[config.mk]
export PLATFORM = ihp-sg13g2
export DESIGN_NAME = mem_stage
export DESIGN_NICKNAME = d
export VERILOG_FILES = /design/src/rtl/mem_stage.sv
export SDC_FILE = /design/constraint.sdc
export NUM_CORES = 1
export LEC_CHECK = 0
export BUFFER_PORTS_ARGS = -buffer_cell sg13g2_buf_4
export CAP_MARGIN = 20
export CORE_MARGIN = 20
export CORE_UTILIZATION = 39
export DETAILED_ROUTE_END_ITERATION = 16
export PLACE_DENSITY = 0.64
export SETUP_SLACK_MARGIN = 0.02
export SLEW_MARGIN = 5
export SYNTH_ARGS = -nofsm -noshare
export SYNTH_HDL_FRONTEND = slang
export SYNTH_SLANG_ARGS = --single-unit
[constraint.sdc]
create_clock -name CLK -period 2.4 [get_ports CLK]
set_input_delay 0.48 -clock CLK [delete_from_list [all_inputs] [get_ports CLK]]
set_output_delay 0.48 -clock CLK [all_outputs]
set_load 0.05 [all_outputs]
[src/rtl/mem_stage.sv]
// Memory stage of the 5-stage MIPS pipeline: data-cache request/stall control,
// LL/SC link register with coherence invalidation, and the MEM/WB pipeline register.
module mem_stage #(
   parameter int DATA_W  = 32,
   parameter bit LINK_EN = 1'b1
) (
   input  logic              CLK,
   input  logic              RST,
   input  logic              flush_i,
   input  logic [DATA_W-1:0] aluout_i,
   input  logic [DATA_W-1:0] rdat2_i,
   input  logic [DATA_W-1:0] npc_i,
   input  logic [4:0]        wsel_i,
   input  logic              rfWEN_i,
   input  logic [1:0]        rfInSel_i,
   input  logic              dREN_i,
   input  logic              dWEN_i,
   input  logic              ll_i,
   input  logic              sc_i,
   input  logic              halt_i,
   input  logic              dhit,
   input  logic [DATA_W-1:0] dmemload,
   input  logic              ccinv,
   input  logic [DATA_W-1:0] ccsnoopaddr,
   output logic              dmemREN,
   output logic              dmemWEN,
   output logic [DATA_W-1:0] dmemaddr,
   output logic [DATA_W-1:0] dmemstore,
   output logic              mem_stall,
   output logic [DATA_W-1:0] wb_wdat_o,
   output logic [4:0]        wb_wsel_o,
   output logic              wb_rfWEN_o,
   output logic              wb_halt_o
);

   typedef enum logic [1:0] {
      IDLE   = 2'd0,
      WAIT   = 2'd1,
      HALTED = 2'd2
   } state_t;

   state_t state, state_next;

   logic              link_valid;
   logic [DATA_W-1:0] link_addr;

   logic              addr_match;
   logic              snoop_link;
   logic              snoop_new;
   logic              scfail;
   logic              req;
   logic              ll_done;
   logic              sc_done;
   logic              store_hit;
   logic              inv;
   logic              wb_load;
   logic [DATA_W-1:0] wdat_mux;

   // Word-granular compares: the byte offset never distinguishes a linked location.
   assign addr_match = link_addr[DATA_W-1:2] == aluout_i[DATA_W-1:2];
   assign snoop_link = ccsnoopaddr[DATA_W-1:2] == link_addr[DATA_W-1:2];
   assign snoop_new  = ccsnoopaddr[DATA_W-1:2] == aluout_i[DATA_W-1:2];

   assign scfail    = sc_i & ~(link_valid & addr_match);
   assign req       = (dREN_i | dWEN_i) & ~scfail & (state != HALTED);
   assign dmemREN   = req & dREN_i;
   assign dmemWEN   = req & dWEN_i;
   assign dmemaddr  = aluout_i;
   assign dmemstore = rdat2_i;
   assign mem_stall = req & ~dhit;

   assign ll_done   = req & dREN_i & ll_i & dhit;
   assign sc_done   = sc_i & (scfail | (req & dhit));
   assign store_hit = req & dWEN_i & dhit & addr_match;
   // A snoop racing an LL completion is compared against the address being linked.
   assign inv       = ccinv & (ll_done ? snoop_new : snoop_link);
   assign wb_load   = ~mem_stall & ~flush_i & (state != HALTED);

   always_comb begin
      wdat_mux = aluout_i;
      if (sc_i)
         wdat_mux = {{(DATA_W-1){1'b0}}, ~scfail};
      else if (rfInSel_i == 2'd1)
         wdat_mux = dmemload;
      else if (rfInSel_i == 2'd2)
         wdat_mux = npc_i;
   end

   always_comb begin
      state_next = state;
      if (state != HALTED && halt_i && wb_load)
         state_next = HALTED;
      else if (state == IDLE && req && !dhit)
         state_next = WAIT;
      else if (state == WAIT && dhit)
         state_next = IDLE;
   end

   always_ff @(posedge CLK) begin
      if (RST)
         state <= IDLE;
      else
         state <= state_next;
   end

   always_ff @(posedge CLK) begin
      if (RST) begin
         link_valid <= 1'b0;
         link_addr  <= '0;
      end else begin
         if (inv || sc_done || store_hit)
            link_valid <= 1'b0;
         else if (ll_done)
            link_valid <= LINK_EN;
         if (ll_done)
            link_addr <= aluout_i;
      end
   end

   // Stall, flush and halt all write a bubble; wb_halt_o only ever clears on reset.
   always_ff @(posedge CLK) begin
      if (RST) begin
         wb_wdat_o  <= '0;
         wb_wsel_o  <= '0;
         wb_rfWEN_o <= 1'b0;
         wb_halt_o  <= 1'b0;
      end else if (wb_load) begin
         wb_wdat_o  <= wdat_mux;
         wb_wsel_o  <= wsel_i;
         wb_rfWEN_o <= rfWEN_i;
         wb_halt_o  <= wb_halt_o | halt_i;
      end else begin
         wb_wdat_o  <= '0;
         wb_wsel_o  <= '0;
         wb_rfWEN_o <= 1'b0;
      end
   end

endmodule

[ihp-sg13g2_excerpts/config.mk]
# From ihp-sg13g2/config.mk (excerpt)
# A value set with ?= is a default, which the design's own settings replace.
export DONT_USE_CELLS += \
sg13g2_lgcp_1 \
sg13g2_sighold \
sg13g2_slgcp_1 \
sg13g2_dfrbp_2
export IO_PLACER_V ?= Metal2
export IO_PLACER_H ?= Metal3
export CORE_MARGIN ?= 17.5
export PLACE_DENSITY ?= 0.65
export MIN_ROUTING_LAYER    ?= Metal2
export MAX_ROUTING_LAYER    ?= Metal5
[ihp-sg13g2_excerpts/tech.lef]
# From ihp-sg13g2/lef/sg13g2_tech.lef (excerpt)
LAYER Metal2
  TYPE ROUTING ;
  DIRECTION VERTICAL ;
  PITCH 0.48 ;
  WIDTH 0.20 ;
END Metal2
LAYER Metal3
  TYPE ROUTING ;
  DIRECTION HORIZONTAL ;
  PITCH 0.42 ;
  WIDTH 0.20 ;
END Metal3
LAYER Metal4
  TYPE ROUTING ;
  DIRECTION VERTICAL ;
  PITCH 0.48 ;
  WIDTH 0.20 ;
END Metal4
LAYER Metal5
  TYPE ROUTING ;
  DIRECTION HORIZONTAL ;
  PITCH 0.42 ;
  WIDTH 0.20 ;
END Metal5
# From ihp-sg13g2/lef/sg13g2_stdcell.lef (excerpt)
SITE CoreSite
  CLASS CORE ;
  SIZE 0.48 BY 3.78 ;
END CoreSite
[ihp-sg13g2_excerpts/setRC.tcl]
# From ihp-sg13g2/setRC.tcl (excerpt)
# Resistance in kohm and capacitance in pF, per um of wire. Final timing uses extracted values instead.
set_layer_rc -layer Metal2 -resistance 2.53519E-03 -capacitance 1.69121E-04
set_layer_rc -layer Metal3 -resistance 1.54329E-03 -capacitance 1.82832E-04
set_layer_rc -layer Metal4 -resistance 6.31424E-04 -capacitance 1.66454E-04
set_layer_rc -layer Metal5 -resistance 6.84051E-04 -capacitance 8.57431E-05
set_wire_rc -signal -resistance 2.07259E-03 -capacitance 1.73072E-04
set_wire_rc -clock -resistance 2.48603E-03 -capacitance 1.44812E-04
[ihp-sg13g2_excerpts/cells.lib]
/* Excerpt of the cell library that the flow read, with its values unchanged. Cells: for some kinds
   of gate, the type with the most instances after synthesis. It also covers part of the worst setup
   path after synthesis. Some of that path's arcs have their delay table, with only the index points
   near the path's slews and loads. Where several tables fit an arc's edges, the slowest sets its
   delay; tables that set no delay on this path are left out. Further tables are examples, with
   their first few index points only. Everything else is left out. */
/* ihp-sg13g2/lib/sg13g2_stdcell_typ_1p20V_25C.lib */
library (sg13g2_stdcell_typ_1p20V_25C) {
  delay_model : table_lookup;
  capacitive_load_unit (1,pf);
  leakage_power_unit : "1pW";
  time_unit : "1ns";
  voltage_unit : "1V";
  input_threshold_pct_fall : 50;
  input_threshold_pct_rise : 50;
  nom_temperature : 25;
  nom_voltage : 1.2;
  output_threshold_pct_fall : 50;
  output_threshold_pct_rise : 50;
  slew_lower_threshold_pct_fall : 20;
  slew_lower_threshold_pct_rise : 20;
  slew_upper_threshold_pct_fall : 80;
  slew_upper_threshold_pct_rise : 80;
  operating_conditions (sg13g2_stdcell_typ_1p20V_25C) {
    process : 1;
    temperature : 25;
    voltage : 1.2;
  }
  power_lut_template (POWER_7x7ds1) {
    variable_1 : input_transition_time;
    variable_2 : total_output_net_capacitance;
  }
  lu_table_template (TIMING_DELAY_7x7ds1) {
    variable_1 : input_net_transition;
    variable_2 : total_output_net_capacitance;
  }
  power_lut_template (passive_POWER_7x1ds1) {
    variable_1 : input_transition_time;
  }
  cell (sg13g2_a21oi_1) {
    area : 9.072;
    cell_leakage_power : 114.477;
    pin (Y) {
      direction : "output";
      function : "!((A1*A2)+B1)";
      internal_power () {
        related_pin : "B1";
        rise_power (POWER_7x7ds1) {
          index_1 ("0.0186, 0.0966, 0.174");
          index_2 ("0.001, 0.0234, 0.039");
          values ( \
            "0.00220478, 0.00264468, 0.0026041", \
            "0.00214634, 0.00240001, 0.00244723", \
            "0.00229774, 0.00232475, 0.00238325" \
          );
        }
      }
    }
    pin (A1) {
      direction : "input";
      capacitance : 0.00301392;
      rise_capacitance : 0.00298592;
      fall_capacitance : 0.00304192;
    }
    pin (A2) {
      direction : "input";
      capacitance : 0.00304949;
      rise_capacitance : 0.00309582;
      fall_capacitance : 0.00300316;
    }
    pin (B1) {
      direction : "input";
      capacitance : 0.00287829;
      rise_capacitance : 0.0029488;
      fall_capacitance : 0.00280779;
    }
  }
  cell (sg13g2_a21oi_2) {
    area : 14.5152;
    pin (Y) {
      direction : "output";
      function : "!((A1*A2)+B1)";
      timing () {
        related_pin : "A2";
        timing_sense : negative_unate;
        timing_type : combinational;
        cell_rise (TIMING_DELAY_7x7ds1) {
          index_1 ("0.0186, 0.0966");
          index_2 ("0.001, 0.0468");
          values ( \
            "0.0509954, 0.185723", \
            "0.0785486, 0.218856" \
          );
        }
      }
    }
    pin (A1) {
      direction : "input";
      capacitance : 0.00581304;
      rise_capacitance : 0.00575811;
      fall_capacitance : 0.00586796;
    }
    pin (A2) {
      direction : "input";
      capacitance : 0.00608028;
      rise_capacitance : 0.00617136;
      fall_capacitance : 0.0059892;
    }
    pin (B1) {
      direction : "input";
      capacitance : 0.00564011;
      rise_capacitance : 0.00578165;
      fall_capacitance : 0.00549856;
    }
  }
  cell (sg13g2_and2_1) {
    area : 9.072;
    pin (X) {
      direction : "output";
      function : "(A*B)";
      timing () {
        related_pin : "B";
        timing_sense : positive_unate;
        timing_type : combinational;
        cell_rise (TIMING_DELAY_7x7ds1) {
          index_1 ("0.0966, 0.174, 0.3294");
          index_2 ("0.039, 0.0648");
          values ( \
            "0.21506, 0.286705", \
            "0.237393, 0.309169", \
            "0.270243, 0.341977" \
          );
        }
      }
    }
    pin (A) {
      direction : "input";
      capacitance : 0.00254256;
      rise_capacitance : 0.00254437;
      fall_capacitance : 0.00254074;
    }
    pin (B) {
      direction : "input";
      capacitance : 0.00253612;
      rise_capacitance : 0.0025895;
      fall_capacitance : 0.00248274;
    }
  }
  cell (sg13g2_buf_1) {
    area : 7.2576;
    cell_leakage_power : 110.317;
    pin (X) {
      direction : "output";
      function : "A";
    }
    pin (A) {
      direction : "input";
      capacitance : 0.00226339;
      rise_capacitance : 0.00229273;
      fall_capacitance : 0.00223405;
    }
  }
  cell (sg13g2_buf_4) {
    area : 14.5152;
    pin (X) {
      direction : "output";
      function : "A";
      timing () {
        related_pin : "A";
        timing_sense : positive_unate;
        timing_type : combinational;
        cell_fall (TIMING_DELAY_7x7ds1) {
          index_1 ("0.0186, 0.0966");
          index_2 ("0.001, 0.0936");
          values ( \
            "0.0624446, 0.126646", \
            "0.0998451, 0.165055" \
          );
        }
      }
    }
    pin (A) {
      direction : "input";
      capacitance : 0.00370215;
      rise_capacitance : 0.0038592;
      fall_capacitance : 0.00354511;
    }
  }
  cell (sg13g2_buf_8) {
    area : 23.5872;
    pin (X) {
      direction : "output";
      function : "A";
      timing () {
        related_pin : "A";
        timing_sense : positive_unate;
        timing_type : combinational;
        cell_rise (TIMING_DELAY_7x7ds1) {
          index_1 ("0.0186, 0.0966, 0.174");
          index_2 ("0.001, 0.1872, 0.312");
          values ( \
            "0.0558704, 0.128711, 0.172578", \
            "0.0936785, 0.167695, 0.211413", \
            "0.118276, 0.194256, 0.23788" \
          );
        }
      }
    }
    pin (A) {
      direction : "input";
      capacitance : 0.00856578;
      rise_capacitance : 0.00870885;
      fall_capacitance : 0.00842272;
    }
  }
  cell (sg13g2_dfrbpq_1) {
    area : 48.9888;
    cell_leakage_power : 510.516;
    pin (Q) {
      direction : "output";
      function : "IQ";
    }
    pin (CLK) {
      direction : "input";
      capacitance : 0.00276968;
      rise_capacitance : 0.00296935;
      fall_capacitance : 0.00253673;
      internal_power () {
        rise_power (passive_POWER_7x1ds1) {
          index_1 ("0.0186, 0.0966");
          values ( \
            "0.0110468, 0.0106605" \
          );
        }
      }
    }
    pin (D) {
      direction : "input";
      capacitance : 0.00141962;
      rise_capacitance : 0.00140953;
      fall_capacitance : 0.00142972;
    }
    pin (RESET_B) {
      direction : "input";
      capacitance : 0.00508666;
      rise_capacitance : 0.00509659;
      fall_capacitance : 0.00507838;
    }
    ff (IQ,IQN) {
      clear : "RESET_B'";
      clocked_on : "CLK";
      next_state : "D";
    }
  }
  cell (sg13g2_nand3_1) {
    area : 9.072;
    pin (Y) {
      direction : "output";
      function : "!(A*B*C)";
      timing () {
        related_pin : "B";
        timing_sense : negative_unate;
        timing_type : combinational;
        cell_fall (TIMING_DELAY_7x7ds1) {
          index_1 ("0.174, 0.3294, 0.6408");
          index_2 ("0.001, 0.0234");
          values ( \
            "0.0964369, 0.254611", \
            "0.119542, 0.308527", \
            "0.151558, 0.395689" \
          );
        }
      }
    }
    pin (A) {
      direction : "input";
      capacitance : 0.00287977;
      rise_capacitance : 0.00291574;
      fall_capacitance : 0.0028438;
    }
    pin (B) {
      direction : "input";
      capacitance : 0.00300949;
      rise_capacitance : 0.00311491;
      fall_capacitance : 0.00290407;
    }
    pin (C) {
      direction : "input";
      capacitance : 0.00297917;
      rise_capacitance : 0.00310025;
      fall_capacitance : 0.00285809;
    }
  }
  cell (sg13g2_nor4_2) {
    area : 21.7728;
    pin (Y) {
      direction : "output";
      function : "!(A+B+C+D)";
      timing () {
        related_pin : "A";
        timing_sense : negative_unate;
        timing_type : combinational;
        cell_rise (TIMING_DELAY_7x7ds1) {
          index_1 ("0.0186, 0.0966, 0.174, 0.3294");
          index_2 ("0.001, 0.0468");
          values ( \
            "0.111204, 0.386114", \
            "0.13666, 0.41212", \
            "0.153314, 0.431654", \
            "0.175937, 0.465974" \
          );
        }
      }
    }
    pin (A) {
      direction : "input";
      capacitance : 0.00575888;
      rise_capacitance : 0.00569235;
      fall_capacitance : 0.0058254;
    }
    pin (B) {
      direction : "input";
      capacitance : 0.00571716;
      rise_capacitance : 0.00569981;
      fall_capacitance : 0.0057345;
    }
    pin (C) {
      direction : "input";
      capacitance : 0.00567206;
      rise_capacitance : 0.00570015;
      fall_capacitance : 0.00564397;
    }
    pin (D) {
      direction : "input";
      capacitance : 0.00553397;
      rise_capacitance : 0.00571868;
      fall_capacitance : 0.00534926;
    }
  }
  cell (sg13g2_xnor2_1) {
    area : 14.5152;
    pin (Y) {
      direction : "output";
      function : "!(A^B)";
      timing () {
        related_pin : "A";
        timing_sense : positive_unate;
        timing_type : combinational;
        when : "B";
        cell_rise (TIMING_DELAY_7x7ds1) {
          index_1 ("0.0186, 0.0966");
          index_2 ("0.001, 0.0234");
          values ( \
            "0.0729248, 0.140903", \
            "0.10391, 0.172873" \
          );
        }
      }
    }
    pin (A) {
      direction : "input";
      capacitance : 0.00562179;
      rise_capacitance : 0.00565498;
      fall_capacitance : 0.0055886;
    }
    pin (B) {
      direction : "input";
      capacitance : 0.00508831;
      rise_capacitance : 0.00510961;
      fall_capacitance : 0.00506701;
    }
  }
}
* After elaboration in Yosys (flattened, before gate mapping)
Index checks and enable logic that the tools add are counted.
Word-level totals: bits in registers 74, bits of input ports 178, output and inout port bits 106, logic and storage cells 63
Cells by class: equal/unequal tests 7, muxes and demuxes 7, bitwise logic cells 25, reduce and logical (&&, ||, !) cells 15
Operator list (number):
- $eq 30x30->1 | 3
- $mux 32 | 2
- $and 1x1->1 | 16
- $mux 2 | 3
- $not 1->1 | 6
- $reduce_or 2->1 | 3
- $logic_and 1x1->1 | 5
- $eq 2x1->1 const B | 2
- $or 1x1->1 | 3
- $reduce_bool 3->1 | 1
- $reduce_or 3->1 | 1
- $eq 2x2->1 const B | 1
- $logic_not 2->1 | 1
- $logic_or 1x1->1 | 2
- $mux 1 | 2
- $ne 2x2->1 const B | 1
- $reduce_bool 2->1 | 1
- $logic_not 1->1 | 1

* Depth between registers and ports, before layout
depth after elaboration 15, depth in mapped cells 12

* Worst setup path after synthesis
OpenSTA, ideal clock, no wires.
path kind input -> output, start point input port aluout_i[5], end point output port dmemREN, arrival time 1.567 ns, required time 1.920 ns, setup slack 0.353 ns, cell stages on the path 8, buffers on the path 2, cells stage by stage buf_8 > xnor2_1 > nand4_1 > nor4_2 > nand3_1 > buf_4 > a21oi_2 > and2_1
On the way: cells in the longest elaborated chain, start to end 8
Ends and longest elaborated chain:
- start: declaration | RTL line 10 | input logic [DATA_W-1:0] aluout_i,
- $eq 30x30->1 | RTL line 60 | assign addr_match = link_addr[DATA_W-1:2] == aluout_i[DATA_W-1:2];
- $and 1x1->1 | RTL line 64 | assign scfail = sc_i & ~(link_valid & addr_match);
- $not 1->1 | RTL line 64
- $and 1x1->1 | RTL line 64
- $not 1->1 | RTL line 65 | assign req = (dREN_i | dWEN_i) & ~scfail & (state != HALTED);
- $and 1x1->1 (2 in a row) | RTL line 65
- $and 1x1->1 | RTL line 66 | assign dmemREN = req & dREN_i;
- end: declaration | RTL line 25 | output logic dmemREN,
No other way between the ends.

* Final worst setup path
start point register link_addr[21], end point output port dmemWEN
On the way: cells in the longest elaborated chain, start to end 8
Ends and longest elaborated chain:
- start: declaration | RTL line 45 | logic [DATA_W-1:0] link_addr;
- start signal: assignment | RTL line 116 | link_addr <= aluout_i;
- $eq 30x30->1 | RTL line 60
- $and 1x1->1 | RTL line 64
- $not 1->1 | RTL line 64
- $and 1x1->1 | RTL line 64
- $not 1->1 | RTL line 65
- $and 1x1->1 (2 in a row) | RTL line 65
- $and 1x1->1 | RTL line 67 | assign dmemWEN = req & dWEN_i;
- end: declaration | RTL line 26 | output logic dmemWEN,
No other way between the ends.

* Cells and area after synthesis, for the excerpt's cell types
Instances and area:
- buf_1 | number 92, total area 667.7 um2
- a21oi_1 | number 76, total area 689.5 um2
- dfrbpq_1 | number 72, total area 3527.2 um2
- xnor2_1 | number 37, total area 537.1 um2
- and2_1 | number 21, total area 190.5 um2
- a21oi_2 | number 17, total area 246.8 um2
- buf_8 | number 16, total area 377.4 um2
- nand3_1 | number 11, total area 99.8 um2
- buf_4 | number 4, total area 58.1 um2
- nor4_2 | number 2, total area 43.5 um2
- types not in the excerpt (22) | number 412, total area 4086.7 um2
- total | number 760, total area 10524.2 um2

* Cell delays on the worst setup path before layout
OpenSTA, ideal clock, no wires.
Launch: path kind input -> output, arrival at the input port 0.4800 ns
Arc by arc:
- buf_8 | timing arc A to X, edges rise to rise, input slew 0.0000 ns, output load 0.0223 pF, cell delay 0.0552 ns
- xnor2_1 | timing arc A to Y, edges rise to rise, input slew 0.0238 ns, output load 0.0031 pF, cell delay 0.0814 ns
- nand4_1 | timing arc D to Y, edges rise to fall, input slew 0.0670 ns, output load 0.0058 pF, cell delay 0.1377 ns
- nor4_2 | timing arc A to Y, edges fall to rise, input slew 0.1068 ns, output load 0.0146 pF, cell delay 0.2209 ns
- nand3_1 | timing arc B to Y, edges rise to fall, input slew 0.1884 ns, output load 0.0036 pF, cell delay 0.1169 ns
- buf_4 | timing arc A to X, edges fall to fall, input slew 0.0750 ns, output load 0.0300 pF, cell delay 0.1099 ns
- a21oi_2 | timing arc A2 to Y, edges fall to rise, input slew 0.0391 ns, output load 0.0201 pF, cell delay 0.1151 ns
- and2_1 | timing arc B to X, edges rise to rise, input slew 0.1117 ns, output load 0.0500 pF, cell delay 0.2500 ns
At the end point: arrival time 1.5670 ns, required time 1.9200 ns, setup slack 0.3530 ns

==> impl_metrics.py <==
metrics = {
    "clocking": {
        "cts-buffers-inserted": 17,
        "clk_pin_slew_ns": 0.03,
        "postCtsSetupBuffers": 0,
        "cts_tree": "built",
        "insertion_delay_ns": 0.31,
        "htree_levels": 4,
        "cts.repair.resized": 0,
        "cts_sinks": 72,
        "clock_path_buffers": 2,
        "hold_buffers": 0,
        "cts-root-buf": "buf_8",
    },
    "timing": {
        "fin_crit_sh_pct": 94.8,
        "fmax_ghz": 0.440,
        "timing.hold.ws_ns": 0.295,
        "final.setup.tns_ns": 0,
        "fin_crit_ns": 2.27,
        "final.setup_skew_ns": 0.0151,
        "finalHoldViolCount": 0,
        "relSlewSlack_pct": 88.9,
        "fanout_violations": 1,
        "setup_slack_ns": 0.125,
        "setup_viol": 0,
        "rsz0062_at_grt": "false",
        "worstMarginPinSlew_ns": 0.277,
        "slew_violations": 0,
    },
    "synthesis": {
        "synth-compound-area-share_pct": 14.4,
        "yosysSeqAreaShare_pct": 33.5,
        "synthCells": 760,
        "synth_top_area_cell": "dfrbpq_1",
        "synth_flop_cell": "dfrbpq_1",
        "yosysUniqueCellTypes": 32,
        "synth_area_leaders": "dfrbpq_1 34%, a21oi_1 6.6%, buf_1 6.3%",
        "synth_comb_area_leader": "simple AND/OR/NAND/NOR gates",
        "synth_xor_area_share_pct": 8.00,
        "ys.warnings.count": 1,
        "synthMuxAreaShare_pct": 5.52,
        "ys_seq_elements": 72,
        "synth_common_cells": "92 x buf_1, 76 x a21oi_1, 72 x dfrbpq_1, 72 x nand2_1, 56 x nand2b_1",
        "synthesis.area_sq_um": 10500,
        "synth-simple-area-share_pct": 25.6,
        "yosysMostFrequentCell": "buf_1",
        "synth.top_cell.area_share_pct": 33.5,
        "syn_area_per_cell_sq_um": 13.8,
    },
    "setup_path": {
        "cp-start-kind": "register",
        "critPathCaptureType": "output pin",
        "crit_type": "reg2out",
        "worstPathMaxFanout": 5,
        "required_ns": 1.92,
        "arrival_ns": 1.79,
    },
    "power": {
        "ir_worst_vdd_mv": 6.01,
        "p_per_area_nw_per_um2": 260,
        "leakage_nw": 822,
        "fin_total_pwr_w": 0.00374,
    },
    "detailed_routing": {
        "ant_nets": 0,
        "drtPass1Iterations": 5,
        "drt-initial-drc-count": 274,
        "metal2_length_microns": 15600,
        "routedWlPerCell_microns": 30.6,
        "via_count": 5828,
        "wl_metal4_microns": 887,
        "avgViaCountPerCell": 5.69,
        "wl_metal3_microns": 14800,
        "drcViolationCount": 0,
        "wl_microns": 31300,
    },
    "cells_and_area": {
        "layout.nets": 1196,
        "area_delta_synth_final_pct": 36.9,
        "layout-drive-gt1-share_pct": 27.8,
        "final_util_pct": 55.4,
        "n_antenna_cell": 0,
    },
    "global_route": {
        "first_global_vias": 6014,
        "grt_pass1_wl_microns": 44900,
        "grt_usage_pct": 9.86,
        "grt-ovfl-total": 0,
        "grt_max_degree": 17,
        "antenna_found_initial": 0,
    },
    "status": {
        "violations": "max-fanout violations",
        "status": "finished with violations",
    },
    "floorplan": {
        "die-width_microns": 204,
        "start_util_pct": 40.5,
        "num_rows": 42,
        "core_sq_um": 26000,
        "die-area_sq_um": 41700,
        "num_io_pins": 284,
        "num_tap_cells": 0,
        "die_h_microns": 204,
    },
    "job": {
        "maxCapViolCount": 0,
    },
    "place": {
        "place_ws_ns": 0.0675,
        "dp.final_hpwl_microns": 26500,
        "place.gp.congestion": 0.569,
        "io_buffers": 217,
    },
    "min_path": {
        "min_path_type": "reg2reg",
    },
}
==> path summary, 6_finish.rpt <==
check	from	endpoint	slack (ns)	cells after the start
setup / recovery	link_addr[21]	dmemWEN	0.13	8
hold / removal	state[0]	state[0]	0.30	2
setup reg to reg	state[1]	link_valid	0.31	12
hold reg to reg	state[0]	state[0]	0.30	2
==> where the power goes <==
group          total, W  internal, W  switching [W]
clock           0.00144      0.00101       0.000431
sequential      0.00168      0.00166      0.0000130
combinational  0.000624     0.000286       0.000338
total           0.00374      0.00296       0.000782
==> metrics by stage <==
stage | std cells | instance area [sq um]
floorplan | 831 | 11000
global placement | 997 | 13600
detailed placement | 997 | 13600
CTS | 1022 | 14400
global route | 1024 | 14400
finish | 1024 | 14400
==> cell families after synthesis <==
group,Yosys count
other,1
flip-flops,72
buffers and inverters,153
AND/OR/NAND/NOR,297
AO/OA/AOI/OAI,147
XOR/XNOR,58
multiplexers,32
==> state kept, by name, summed over array words and instances, names as in the netlist <==
register,flops
state,2
wb_wsel_o,5
link_addr,30
wb_rfWEN_o,1
wb_halt_o,1
link_valid,1
wb_wdat_o,32
==> worst max-delay path, stage by stage (launching register included) <==
cell,delay [ns]
dfrbpq_1,0.24
xnor2_1,0.19
nand4_1,0.23
nor4_2,0.25
nand3_1,0.13
buf_4,0.11
a21oi_2,0.11
and2_1,0.12
buf_4,0.12
==> layer usage <==
metal   GRT usage, %  part of all wire [%]  vias up
Metal5             0                 0.061        -
Metal4         0.232                   2.8        2
Metal3          17.0                    47      169
Metal2          22.9                    50     2647
Metal1             -                     -     3010
==> cells in the final DEF (no fill, tap or decap) <==
| master | instances |
|---|---|
| or3_1 | 1 |
| nor2b_1 | 35 |
| nand2_2 | 1 |
| and4_1 | 4 |
| o21ai_1 | 16 |
| nor4_2 | 2 |
| a21oi_2 | 17 |
| a221oi_1 | 5 |
| buf_2 | 11 |
| nand3_1 | 11 |
| a21o_1 | 2 |
| nand4_1 | 22 |
| nand2_1 | 72 |
| nor2_2 | 15 |
| a22oi_1 | 31 |
| buf_16 | 16 |
| nor2_1 | 22 |
| nor3_1 | 12 |
| and3_1 | 2 |
| buf_8 | 4 |
| xor2_1 | 21 |
| a21oi_1 | 76 |
| and2_1 | 21 |
| buf_1 | 56 |
| inv_1 | 40 |
| mux2_1 | 32 |
| tiehi | 72 |
| dfrbpq_1 | 72 |
| buf_4 | 219 |
| nor4_1 | 19 |
| xnor2_1 | 37 |
| nand2b_1 | 56 |
| nand3b_1 | 2 |
==> cell type report <==
class / instances / area (sq um)
clock buffers: 17 / 749
clock inverters: 8 / 43.5
fillers: 1511 / 11600
inverters: 32 / 174
multi-input cells: 534 / 5630
flip-flops and latches: 72 / 3530
tie cells: 72 / 523
repair buffers: 289 / 3760
(Power assumes the default switching activity.)
